[src/rtl/lane_arbiter.sv]
// Four-lane byte arbiter: each lane buffers up to four words in a small FIFO,
// and a round-robin scheduler issues one word per cycle to a registered output.
module lane_arbiter #(
    parameter int DATA_W = 8
) (
    input  logic              clk_1,
    input  logic              reset,
    input  logic [DATA_W-1:0] dataIn0,
    input  logic [DATA_W-1:0] dataIn1,
    input  logic [DATA_W-1:0] dataIn2,
    input  logic [DATA_W-1:0] dataIn3,
    input  logic              validIn0,
    input  logic              validIn1,
    input  logic              validIn2,
    input  logic              validIn3,
    input  logic              pause,
    output logic [DATA_W-1:0] dataOut,
    output logic              validOut,
    output logic [1:0]        grant,
    output logic              full0,
    output logic              full1,
    output logic              full2,
    output logic              full3,
    output logic              err0,
    output logic              err1,
    output logic              err2,
    output logic              err3
);

    localparam int         LANES = 4;
    localparam logic [2:0] DEPTH = 3'd4;

    logic [DATA_W-1:0] din [LANES];
    logic [LANES-1:0]  vin;

    logic [DATA_W-1:0] mem_q [LANES][LANES];
    logic [2:0]        cnt_q  [LANES];
    logic [2:0]        cnt_d  [LANES];
    logic [1:0]        wptr_q [LANES];
    logic [1:0]        wptr_d [LANES];
    logic [1:0]        rptr_q [LANES];
    logic [1:0]        rptr_d [LANES];
    logic [LANES-1:0]  err_q;
    logic [LANES-1:0]  err_d;
    logic [LANES-1:0]  push;
    logic [LANES-1:0]  pop;

    logic [1:0]        last_q;
    logic [1:0]        last_d;
    logic [1:0]        grant_q;
    logic [1:0]        grant_d;
    logic [DATA_W-1:0] dout_q;
    logic [DATA_W-1:0] dout_d;
    logic              vout_q;
    logic              vout_d;

    logic              sel_vld;
    logic [1:0]        sel_lane;
    logic [1:0]        cand;

    assign din[0] = dataIn0;
    assign din[1] = dataIn1;
    assign din[2] = dataIn2;
    assign din[3] = dataIn3;
    assign vin    = {validIn3, validIn2, validIn1, validIn0};

    // Round-robin search starting just after the last granted lane, on pre-edge counts.
    always_comb begin
        sel_vld  = 1'b0;
        sel_lane = last_q;
        cand     = last_q;
        for (int k = 1; k <= LANES; k++) begin
            cand = last_q + 2'(k);
            if (!sel_vld && (cnt_q[cand] != 3'd0)) begin
                sel_vld  = 1'b1;
                sel_lane = cand;
            end
        end
        if (pause) begin
            sel_vld = 1'b0;
        end
    end

    // A full lane still accepts a push when it is popped on the same edge.
    always_comb begin
        push  = '0;
        pop   = '0;
        err_d = err_q;
        for (int l = 0; l < LANES; l++) begin
            pop[l]    = sel_vld && (sel_lane == 2'(l));
            push[l]   = vin[l] && ((cnt_q[l] != DEPTH) || pop[l]);
            err_d[l]  = err_q[l] | (vin[l] & ~push[l]);
            wptr_d[l] = push[l] ? wptr_q[l] + 2'd1 : wptr_q[l];
            rptr_d[l] = pop[l]  ? rptr_q[l] + 2'd1 : rptr_q[l];
            cnt_d[l]  = cnt_q[l];
            if (push[l] && !pop[l]) begin
                cnt_d[l] = cnt_q[l] + 3'd1;
            end else if (pop[l] && !push[l]) begin
                cnt_d[l] = cnt_q[l] - 3'd1;
            end
        end
    end

    always_comb begin
        dout_d  = dout_q;
        grant_d = grant_q;
        last_d  = last_q;
        vout_d  = 1'b0;
        if (sel_vld) begin
            dout_d  = mem_q[sel_lane][rptr_q[sel_lane]];
            grant_d = sel_lane;
            last_d  = sel_lane;
            vout_d  = 1'b1;
        end
    end

    always_ff @(posedge clk_1) begin
        if (reset) begin
            for (int l = 0; l < LANES; l++) begin
                cnt_q[l]  <= 3'd0;
                wptr_q[l] <= 2'd0;
                rptr_q[l] <= 2'd0;
            end
            err_q   <= '0;
            last_q  <= 2'd3;
            grant_q <= 2'd0;
            dout_q  <= '0;
            vout_q  <= 1'b0;
        end else begin
            for (int l = 0; l < LANES; l++) begin
                cnt_q[l]  <= cnt_d[l];
                wptr_q[l] <= wptr_d[l];
                rptr_q[l] <= rptr_d[l];
            end
            err_q   <= err_d;
            last_q  <= last_d;
            grant_q <= grant_d;
            dout_q  <= dout_d;
            vout_q  <= vout_d;
        end
    end

    // Storage carries no reset; the counts alone decide what is valid.
    always_ff @(posedge clk_1) begin
        for (int l = 0; l < LANES; l++) begin
            if (!reset && push[l]) begin
                mem_q[l][wptr_q[l]] <= din[l];
            end
        end
    end

    assign dataOut  = dout_q;
    assign validOut = vout_q;
    assign grant    = grant_q;
    assign full0    = (cnt_q[0] == DEPTH);
    assign full1    = (cnt_q[1] == DEPTH);
    assign full2    = (cnt_q[2] == DEPTH);
    assign full3    = (cnt_q[3] == DEPTH);
    assign err0     = err_q[0];
    assign err1     = err_q[1];
    assign err2     = err_q[2];
    assign err3     = err_q[3];

endmodule
[config.mk]
export PLATFORM = ihp-sg13g2
export DESIGN_NAME = lane_arbiter
export DESIGN_NICKNAME = d
export VERILOG_FILES = /design/src/rtl/lane_arbiter.sv
export SDC_FILE = /design/constraint.sdc
export NUM_CORES = 1
export LEC_CHECK = 0
export BUFFER_PORTS_ARGS = -buffer_cell sg13g2_buf_2
export CORE_MARGIN = 25
export CORE_UTILIZATION = 55
export CTS_CLUSTER_SIZE = 8
export DETAILED_ROUTE_END_ITERATION = 8
export PLACE_DENSITY = 0.76
export SYNTH_ARGS = -nofsm -noshare
export SYNTH_HDL_FRONTEND = slang
export SYNTH_SLANG_ARGS = --single-unit
export TNS_END_PERCENT = 100
[constraint.sdc]
create_clock -name clk_1 -period 2.8 [get_ports clk_1]
set_clock_uncertainty 0.05 [all_clocks]
set_input_delay 0.28 -clock clk_1 [delete_from_list [all_inputs] [get_ports clk_1]]
set_output_delay 0.28 -clock clk_1 [all_outputs]
set_load 0.01 [all_outputs]
---- After elaboration in Yosys (flattened, before gate mapping) ----
Memories as Yosys holds them, arrays and structs flattened. A register that Yosys moved wholly into a read port is not among the register bits.
Cells that the tools add are included.
cells by class
  add/sub/neg operators ................... 19
  multiplexer cells ....................... 62
  reductions and logical operators ........ 48
  $lt $le $gt $ge ......................... 9
  bitwise logic cells ..................... 29
  equality and inequality tests ........... 11
operator list
  operator               number
  $mux W32               4
  $demux W8 S2           4
  $mux W8                6
  $mux W2                22
  $mux W3                12
  $logic_and A1 B1 Y1    27
  $add A2 B1 Y2 const B  9
  $bmux W8 S2            1
  $or A1 B1 Y1           16
  $ge A3 B3 Y1 const B   5
  $not A2 Y3             5
  $mux W1                13
  $add A3 B1 Y3 const B  4
  $eq A3 B3 Y1 const B   4
  $logic_not A1 Y1       12
  $lt A3 B1 Y1 const B   4
  $ne A3 B3 Y1 const B   4
  $reduce_bool A3 Y1     4
  $sub A3 B1 Y3 const B  4
  $add A2 B2 Y2 const B  2
  $and A1 B1 Y1          4
  $eq A2 B2 Y1 const B   2
  $logic_or A1 B1 Y1     4
  $not A1 Y1             4
  other kinds (2)        2
storage, ports and cells
  input bits .............................. 39
  memory bits (writable) .................. 156
  register bits after elaboration ......... 17
  output and inout port bits .............. 19
  memories ................................ 4
memories
  name    words  width  read ports  clocked after Yosys merged registers in  wr ports  line  RTL
  mem_q   4      32     1           0                                        4         36    logic [DATA_W-1:0] mem_q [LANES][LANES];
  cnt_q   4      3      8           1                                        4         37    logic [2:0] cnt_q [LANES];
  rptr_q  4      2      5           0                                        4         41    logic [1:0] rptr_q [LANES];
  wptr_q  4      2      4           0                                        4         39    logic [1:0] wptr_q [LANES];

---- Longest topological paths before layout ----
Gate-level depths: netlist (run 1).
An unclocked memory read counts as a cell.
  depth in word-level cells ............... 22
  gate-level depth with buffers ........... 14
  depth with buffers taken out ............ 8

---- Least setup slack after synthesis (run 1) ----
Ideal clock, no wire load.
  path kind ............................... flip-flop to flip-flop
  start point ............................. memory cnt_q[1][0]
  end point ............................... register dout_q[4], in the netlist dataOut[4]
  data arrival time ....................... 1.628 ns
  path buffers ............................ 6
  cell stages (with the launch flop) ...... 15
  clock period less this slack ............ 1.803 ns
  path slack .............................. 0.997 ns
  library setup time ...................... 0.125 ns
  cells stage by stage .................... dfrbpq_1 buf_8 or3_1 buf_4 a22oi_1 buf_8 mux2_1 buf_2 a22oi_1 a21o_1 buf_8 buf_8 mux2_1 a221oi_1 a21oi_1
RTL lines
  element               line  RTL
  start, declared       37
  end signal, assigned  138   dout_q <= dout_d;
  end, declared         52    logic [DATA_W-1:0] dout_q;

==> results of run 1 <==
[metrics by stage]
step	instances	setup slack (ps)	instance area [um2]	utilization (%)
2_1_floorplan	1034	997	18200	-
3_3_place_gp	1071	333	18200	60.0
3_5_place_dp	1071	251	18200	60.0
4_1_cts	1136	165	19800	65.3
5_1_grt	1136	47.1	19800	65.3
6_report	1136	206	19800	65.3
[final cells by class]
cell class	count	area (um2)	share of cell area, %
flip-flops and latches	175	8570	43.2
tie cells	175	1270	6.40
clock inverters	15	81.6	0.411
inverters	57	310	1.56
clock buffers	49	1500	7.58
multi-input cells	548	7140	36.0
repair buffers	117	963	4.86
[report_power, final]
part / total (mW) / internal [mW] / switching (mW)
Sequential: 5.18 / 4.75 / 0.435
Clock: 2.53 / 1.71 / 0.822
Combinational: 3.54 / 1.72 / 1.82
Total: 11.3 / 8.18 / 3.08
[state kept, by name (all words and copies together), names as in the netlist, 2 cells and up, named ones only]
signal	flops
dataOut	8
mem_q	128
err_q	4
rptr_q	8
cnt_q	12
last_q	2
wptr_q	8
grant	2
[final timing paths]
path                           from                endpoint  slack, ps  depth (start not counted)
max          last_q[0]$_SDFFE_PP1P_   mem_q[3][8]$_DFFE_PP_        210                          8
min                      dataIn3[0]  mem_q[3][16]$_DFFE_PP_         70                          2
max reg2reg  last_q[0]$_SDFFE_PP1P_   mem_q[3][8]$_DFFE_PP_        210                          8
min reg2reg     err_q[0]$_SDFF_PP0_     err_q[0]$_SDFF_PP0_        230                          2
[per-layer routing]
layer,vias up,wire (um)
Metal5,-,125
Metal4,6,998
Metal3,157,14200
Metal2,3030,16600
Metal1,3546,-
[kinds of logic after synthesis]
group	Yosys count	share of synthesized area, %
buffers and inverters	136	7.21
other	1	0.0428
muxes	177	20.0
xor gates and xnor gates	12	1.03
DFF	175	50.6
AOI/OAI and AO/OA	144	9.26
and+or+nand+nor	215	11.8
[worst max-delay path: stages (launching register included)]
cell and delay, ps:
dfrbpq_1 270, inv_1 160, nor4_1 160, a221oi_1 220, and2_1 190, or2_1 150, o21ai_1 300, nand4_1 700
mux2_1 260
[placed cells by master, fill, tap and decap left out, drive strengths merged]
cell type / netlist / final
nand2: 53 / 53
buf: 79 / 165
nor4: 6 / 6
a221oi: 40 / 40
nand4: 20 / 20
nand3b: 5 / 5
and2: 9 / 9
mux2: 168 / 168
a22oi: 8 / 8
a21oi: 51 / 51
nand3: 13 / 13
and3: 18 / 18
xnor2: 9 / 9
mux4: 9 / 9
nand2b: 12 / 12
nor3: 11 / 11
or3: 4 / 4
a21o: 7 / 7
dfrbpq: 175 / 175
o21ai: 38 / 38
and4: 1 / 1
dlygate4sd3: 0 / 1
inv: 57 / 72
nor2b: 14 / 14
tiehi: 1 / 175
xor2: 3 / 3
nor2: 43 / 43
or2: 6 / 6
==> impl_metrics.ini, run 1 <==
[worst_setup_path]
crit_path_end_kind = flop
crit_type = reg -> reg
crit_fanout = 8
crit_required_ps = 3010
critPathLaunchType = flop
cp.arrival_ps = 2800

[timing]
fmax_mhz = 385
period_needed_ps = 2590
timing.hold.ws_ps = 70.0
tightest_slew_ps = 719
drv_fanout = 1
drv_slew = 0
finalHoldViolCount = 0
setup_tns_ps = 0
timing.final.crit_share_pct = 92.7
setup_viol = 0
rsz0062_at_grt = false
relSlewSlack_pct = 71.3

[clocking]
cts_setup_buffers = 0
root_buffer = buf_8
h-tree-depth = 5
cts-resized-gates = 0
cts_tree = done
numClockSinks = 175
cts-hold-fix-buffers = 1
clk_latency_ps = 380
cts_buffers = 49
clk_pin_slew_ps = 30
clk_path_buf_depth = 3

[die]
start_util_pct = 55.8
io_pins = 58
num_tap_cells = 0
core_um2 = 30400
fp.dieW_um = 226
die_area_um2 = 50900
rows = 46
fp.dieH_um = 226

[global_route]
track_usage_pct = 8.37
grt_max_degree = 17
grt_pass1_wl_mm = 49.0
metal3_usage_pct = 13.4
grt_util_metal2_pct = 20.4
use_metal4_pct = 0.257
top_usage_layer = Metal2
grt_pass1_vias = 7107
gr-total-overflow = 0
antenna_found_initial = 0

[status]
status = complete, but fails checks
violations = fanout limit

[logic_synthesis]
avgSynthCellArea_um2 = 19.7
synth.most_common_cell = dfrbpq_1
ys_types = 36
synth_flop_cell = dfrbpq_1
synth_common_cells = 175 x dfrbpq_1, 168 x mux2_1, 57 x inv_1, 52 x nand2_1, 50 x a21oi_1
ys_seq_area_share_pct = 50.6
ys_seq_elements = 175
yosysTopAreaCellShare_pct = 50.6
yosysWarnings = 1
yosys-top-cells-area = dfrbpq_1 51%, mux2_1 18%, a221oi_1 3.4%
synthCells = 860
synth_area_um2 = 16900
synth_area_leader_cell = dfrbpq_1

[layout]
antenna_cells = 0
drive_gt1_share_pct = 10.5
syn2layout_area_growth_pct = 17.1
fin_nets = 1162
fillers = 1423

[route]
firstDrtPassIters = 4
vias_per_cell = 5.93
postRouteAntennaNets = 0
wl_mm = 31.9
vias = 6739
drt-initial-drc-count = 322
drc = 0
wl_per_cell_um = 28.1

[pwr]
peakVddDrop_v = 0.00683
p_leak_nw = 789
p_per_area_nw_per_um2 = 567
finalPower_mw = 11.3

[flow_run]
maxCapViolCount = 0

[hold_path]
hold_path_class = in -> reg

[place]
io_buffers = 57
hpwl_mm = 25.0
place_congestion = 0.500
Power figures use the tool's default switching activity.
==> run 2: changes to the inputs <==
--- a/config.mk
+++ b/config.mk
@@ -10,6 +10,7 @@
 export CORE_UTILIZATION = 55
 export CTS_CLUSTER_SIZE = 8
 export DETAILED_ROUTE_END_ITERATION = 8
+export MAX_ROUTING_LAYER = Metal4
 export PLACE_DENSITY = 0.76
 export SYNTH_ARGS = -nofsm -noshare
 export SYNTH_HDL_FRONTEND = slang
==> run 2 against run 1 <==
  * The run still ends with fanout limit unresolved
  * Fmax is 0.74% lower
  * Total power is essentially flat
  * Worst hold slack better by 2.7 ps
  * Register-to-register slack got worse by 20 ps
  * Via count rose by 0.10%
==> impl_metrics.ini, run 2 (synthesis gave the netlist of run 1 again) <==
[worst_setup_path]
cp.arrival_ps = 2820
crit_required_ps = 3000
r2r_end = mem_q[3][9]$_DFFE_PP_
crit_path_end_kind = flop
rrSetupSlack_ps = 190
timing.rr.start = last_q[0]$_SDFFE_PP1P_
crit_fanout = 8
critPathLaunchType = flop
reg2reg_depth = 8
crit_type = reg -> reg

[global_route]
antenna_found_initial = 0
grt_max_degree = 17
grt_pass1_wl_mm = 49.1
track_usage_pct = 11.6
grt_pass1_vias = 7133
gr-total-overflow = 0

[place]
hpwl_mm = 25.0
io_buffers = 57
place_congestion = 0.619
dp_cells = 1071
place_ws_ps = 251

[timing]
drv_fanout = 1
fmax_mhz = 383
timing.hold.ws_ps = 72.6
rsz0062_at_grt = false
setup_viol = 0
finalHoldViolCount = 0
relSlewSlack_pct = 71.1
tightest_slew_ps = 723
setup_tns_ps = 0
drv_slew = 0
timing.final.crit_share_pct = 93.3
period_needed_ps = 2610
setup_slack_ps = 186

[hold_path]
holdPathEnd = mem_q[3][16]$_DFFE_PP_
hold_path_class = in -> reg
worstHoldPathCells = 2
min_from = dataIn3[0]

[die]
fp.dieH_um = 226
io_pins = 58
die_area_um2 = 50900
core_um2 = 30400
fp.dieW_um = 226
num_tap_cells = 0
rows = 46
start_util_pct = 55.8

[route]
firstDrtPassIters = 5
drc = 0
postRouteAntennaNets = 0
wl_metal4_mm = 1.04
vias = 6746
metal2_length_mm = 16.5
vias_per_cell = 5.94
drt-initial-drc-count = 348
wl_metal3_mm = 14.3
wl_per_cell_um = 28.0
wl_mm = 31.8

[clocking]
clk_path_buf_depth = 3
cts_setup_buffers = 0
clk_pin_slew_ps = 30
cts_tree = done
cts-resized-gates = 0
cts_buffers = 49
numClockSinks = 175
h-tree-depth = 5
clk_latency_ps = 380
root_buffer = buf_8

[layout]
layout_common_cells = 175 x dfrbpq_1, 175 x tiehi, 168 x mux2_1
stdcell_count = 1136
syn2layout_area_growth_pct = 17.1
fin_nets = 1162
drive_gt1_share_pct = 10.5
largest_reg_flops = 128
antenna_cells = 0

[pwr]
finalPower_mw = 11.3
peakVddDrop_v = 0.00682
p_per_area_nw_per_um2 = 568
p_leak_nw = 789

[status]
status = complete, but fails checks
violations = fanout limit

[flow_run]
maxCapViolCount = 0
-- run 2: cell counts in the layout (fill, tap and decap cells not counted) --
Identical to the previous run, type by type.
-- run 2: per-layer routing --
metal / part of all wire [%] / global-route usage [%]
Metal5: 0 / -
Metal4: 3.3 / 0.257
Metal3: 45 / 13.6
Metal2: 52 / 20.3
-- run 2: per-stage QoR --
step / util [%] / instance area (um2)
final: 65.3 / 19800
after global routing: 65.3 / 19800
after CTS: 65.3 / 19800
after detailed placement: 60.0 / 18200
after global placement: 60.0 / 18200
after floorplan: - / 18200
-- run 2: report_power, final --
group	switching [mW]	internal (mW)	total (mW)
sequential	0.433	4.75	5.18
combinational	1.83	1.72	3.56
clock	0.814	1.71	2.53
-- run 2: how the worst max path moves through the flow --
stage,cells past startpoint,from,slack (ps),endpoint
after floorplan,14,cnt_q[1][0]$_SDFFE_PP0P_,1000,dataOut[4]$_SDFFE_PP0P_
after global placement,10,cnt_q[1][0]$_SDFFE_PP0P_,330,dataOut[3]$_SDFFE_PP0P_
after detailed placement,8,last_q[0]$_SDFFE_PP1P_,250,mem_q[3][10]$_DFFE_PP_
after CTS,8,last_q[0]$_SDFFE_PP1P_,160,mem_q[3][10]$_DFFE_PP_
after global routing,8,cnt_q[0][1]$_SDFFE_PP0P_,20,mem_q[3][10]$_DFFE_PP_
final,8,last_q[0]$_SDFFE_PP1P_,190,mem_q[3][9]$_DFFE_PP_
-- run 2: area by class of cell --
type                    instances  area [um2]
fillers                      1423       10500
clock buffers                  49        1500
tie cells                     175        1270
flip-flops and latches        175        8570
multi-input cells             548        7140
repair buffers                117         963
clock inverters                15        81.6
inverters                      57         310
-- run 2: timing repair --
action	4_1_cts	5_1_grt
endpoints found under the setup margin	0	0
hold buffers	1	0
hold endpoints to repair	1	0
-- run 2: worst max-delay path, cell delays in order (launching register included) --
cell and delay (ps):
dfrbpq_1 270, inv_1 170, nor4_1 160, a221oi_1 230
and2_1 190, or2_1 150, o21ai_1 300, nand4_1 700
mux2_1 260
==> run 3: changes to the inputs <==
--- a/config.mk
+++ b/config.mk
@@ -11,7 +11,7 @@
 export CTS_CLUSTER_SIZE = 8
 export DETAILED_ROUTE_END_ITERATION = 8
 export MAX_ROUTING_LAYER = Metal4
-export PLACE_DENSITY = 0.76
+export PLACE_DENSITY = 0.83
 export SYNTH_ARGS = -nofsm -noshare
 export SYNTH_HDL_FRONTEND = slang
 export SYNTH_SLANG_ARGS = --single-unit
==> run 3 against run 2 <==
  * The run still ends with fanout limit unresolved
  * Final cell count increased by 1.4%
  * Register-to-register slack improved by 140 ps
  * Critical path depth unchanged
  * Fmax increased by 5.8%
  * Sequential share of layout area decreased by 0.55 points
  * Die area unchanged
  * Utilization increased by 0.84 points
  * Non-clock buffer count increased by 16
  * Worst setup slack improved by 140 ps
  * Count of clock-buffer cells in the layout unchanged
  * Total power increased by 0.58%
  * Largest cell class unchanged
==> impl_metrics.ini, run 3 (synthesis gave the netlist of run 1 again) <==
[layout]
syn2layout_area_growth_pct = 18.6
fin_nets = 1178
fillers = 1397
utilization_pct = 66.2
layout_common_cells = 175 x dfrbpq_1, 175 x tiehi, 168 x mux2_1
antenna_cells = 0
stdcell_count = 1152
largest_reg_flops = 128
final_area_um2 = 20100
drive_gt1_share_pct = 10.5
multi_input_area_um2 = 7140
seq_area_um2 = 8570

[place]
place_congestion = 0.622
io_buffers = 57
dp_cells = 1072
placed_cell_area_um2 = 18300
hpwl_mm = 24.8

[route]
wl_per_cell_um = 27.8
drc = 0
metal2_length_mm = 16.6
vias_per_cell = 5.99
firstDrtPassIters = 8
postRouteAntennaNets = 0
wl_mm = 32.0
wl_metal3_mm = 14.0
vias = 6899
drt-initial-drc-count = 363
wl_metal4_mm = 1.41

[clocking]
cts_buffers = 49
clk_pin_slew_ps = 30
cts-resized-gates = 0
cts_tree = done
h-tree-depth = 5
clk_latency_ps = 390
root_buffer = buf_8
numClockSinks = 175
clk_path_buf_depth = 3

[timing]
period_needed_ps = 2470
timing.final.crit_share_pct = 88.2
finalHoldViolCount = 0
fmax_mhz = 405
drv_fanout = 1
tightest_slew_ps = 706
drv_slew = 0
relSlewSlack_pct = 71.8
setup_tns_ps = 0
setup_viol = 0
rsz0062_at_grt = false

[global_route]
grt_pass1_wl_mm = 48.4
gr-total-overflow = 0
grt_max_degree = 17
grt_pass1_vias = 6854
track_usage_pct = 11.5
antenna_found_initial = 0

[die]
num_tap_cells = 0
rows = 46
die_area_um2 = 50900
core_um2 = 30400
fp.dieH_um = 226
start_util_pct = 55.8
io_pins = 58
fp.dieW_um = 226

[hold_path]
worstHoldPathCells = 2
hold_path_class = in -> reg

[worst_setup_path]
crit_required_ps = 3020
critPathLaunchType = flop
reg2reg_depth = 8
crit_fanout = 8
path_buf_inv = 0
cp_slowest_stage_delay_ps = 680
cp.arrival_ps = 2690
crit_type = reg -> reg
crit_path_end_kind = flop
path_depth = 8
cpMaxStageDelayCell = nand4_1
worstPathCellList = nor3_2 > a22oi_1 > or2_1 > nand2_2 > nand2b_2 > o21ai_1 > nand4_1 > mux2_1
crit_family = simple AND/OR/NAND/NOR gates

[pwr]
p_per_area_nw_per_um2 = 564
p_leak_nw = 782
finalPower_mw = 11.3
peakVddDrop_v = 0.00770

[flow_run]
maxCapViolCount = 0

[status]
violations = fanout limit
status = complete, but fails checks
[run 3: repair_timing]
action | in CTS | in global routing
setup buffers | 0 | 0
endpoints found under the setup margin | 0 | 0
hold buffers | 0 | 16
hold endpoints to repair | 0 | 38
[run 3: final timing paths]
| check | slack, ps | end | from |
|---|---|---|---|
| max reg2reg | 330 | mem_q[1][13]$_DFFE_PP_ | cnt_q[2][1]$_SDFFE_PP0P_ |
| max | 330 | mem_q[1][13]$_DFFE_PP_ | cnt_q[2][1]$_SDFFE_PP0P_ |
| min reg2reg | 230 | err_q[0]$_SDFF_PP0_ | err_q[0]$_SDFF_PP0_ |
| min | 70 | mem_q[0][31]$_DFFE_PP_ | dataIn0[7] |
[run 3: where the power goes]
part | internal [mW] | switching [mW] | total, mW
Sequential | 4.75 | 0.443 | 5.19
Combinational | 1.75 | 1.85 | 3.60
Clock | 1.71 | 0.825 | 2.54
[run 3: final cells by class]
class,instances,area share (%)
tie cells,175,6.32
clock buffers,49,7.48
clock inverters,15,0.406
multi-input cells,548,35.5
flip-flops and latches,175,42.7
repair buffers,133,6.07
inverters,57,1.54
[run 3: routing by layer]
layer	part of all wire, %	GRT usage (%)	vias to the layer above
Metal1	-	-	3587
Metal2	52	20.6	3095
Metal3	44	13.2	217
Metal4	4.4	0.377	0
Metal5	0	-	-
[run 3: through the flow]
stage | setup slack (ps) | hold slack (ps)
3_3_place_gp | 443 | 221
6_report | 330 | 70.3
3_5_place_dp | 397 | 224
5_1_grt | 219 | 6.81
2_1_floorplan | 997 | 237
4_1_cts | 350 | 43.1
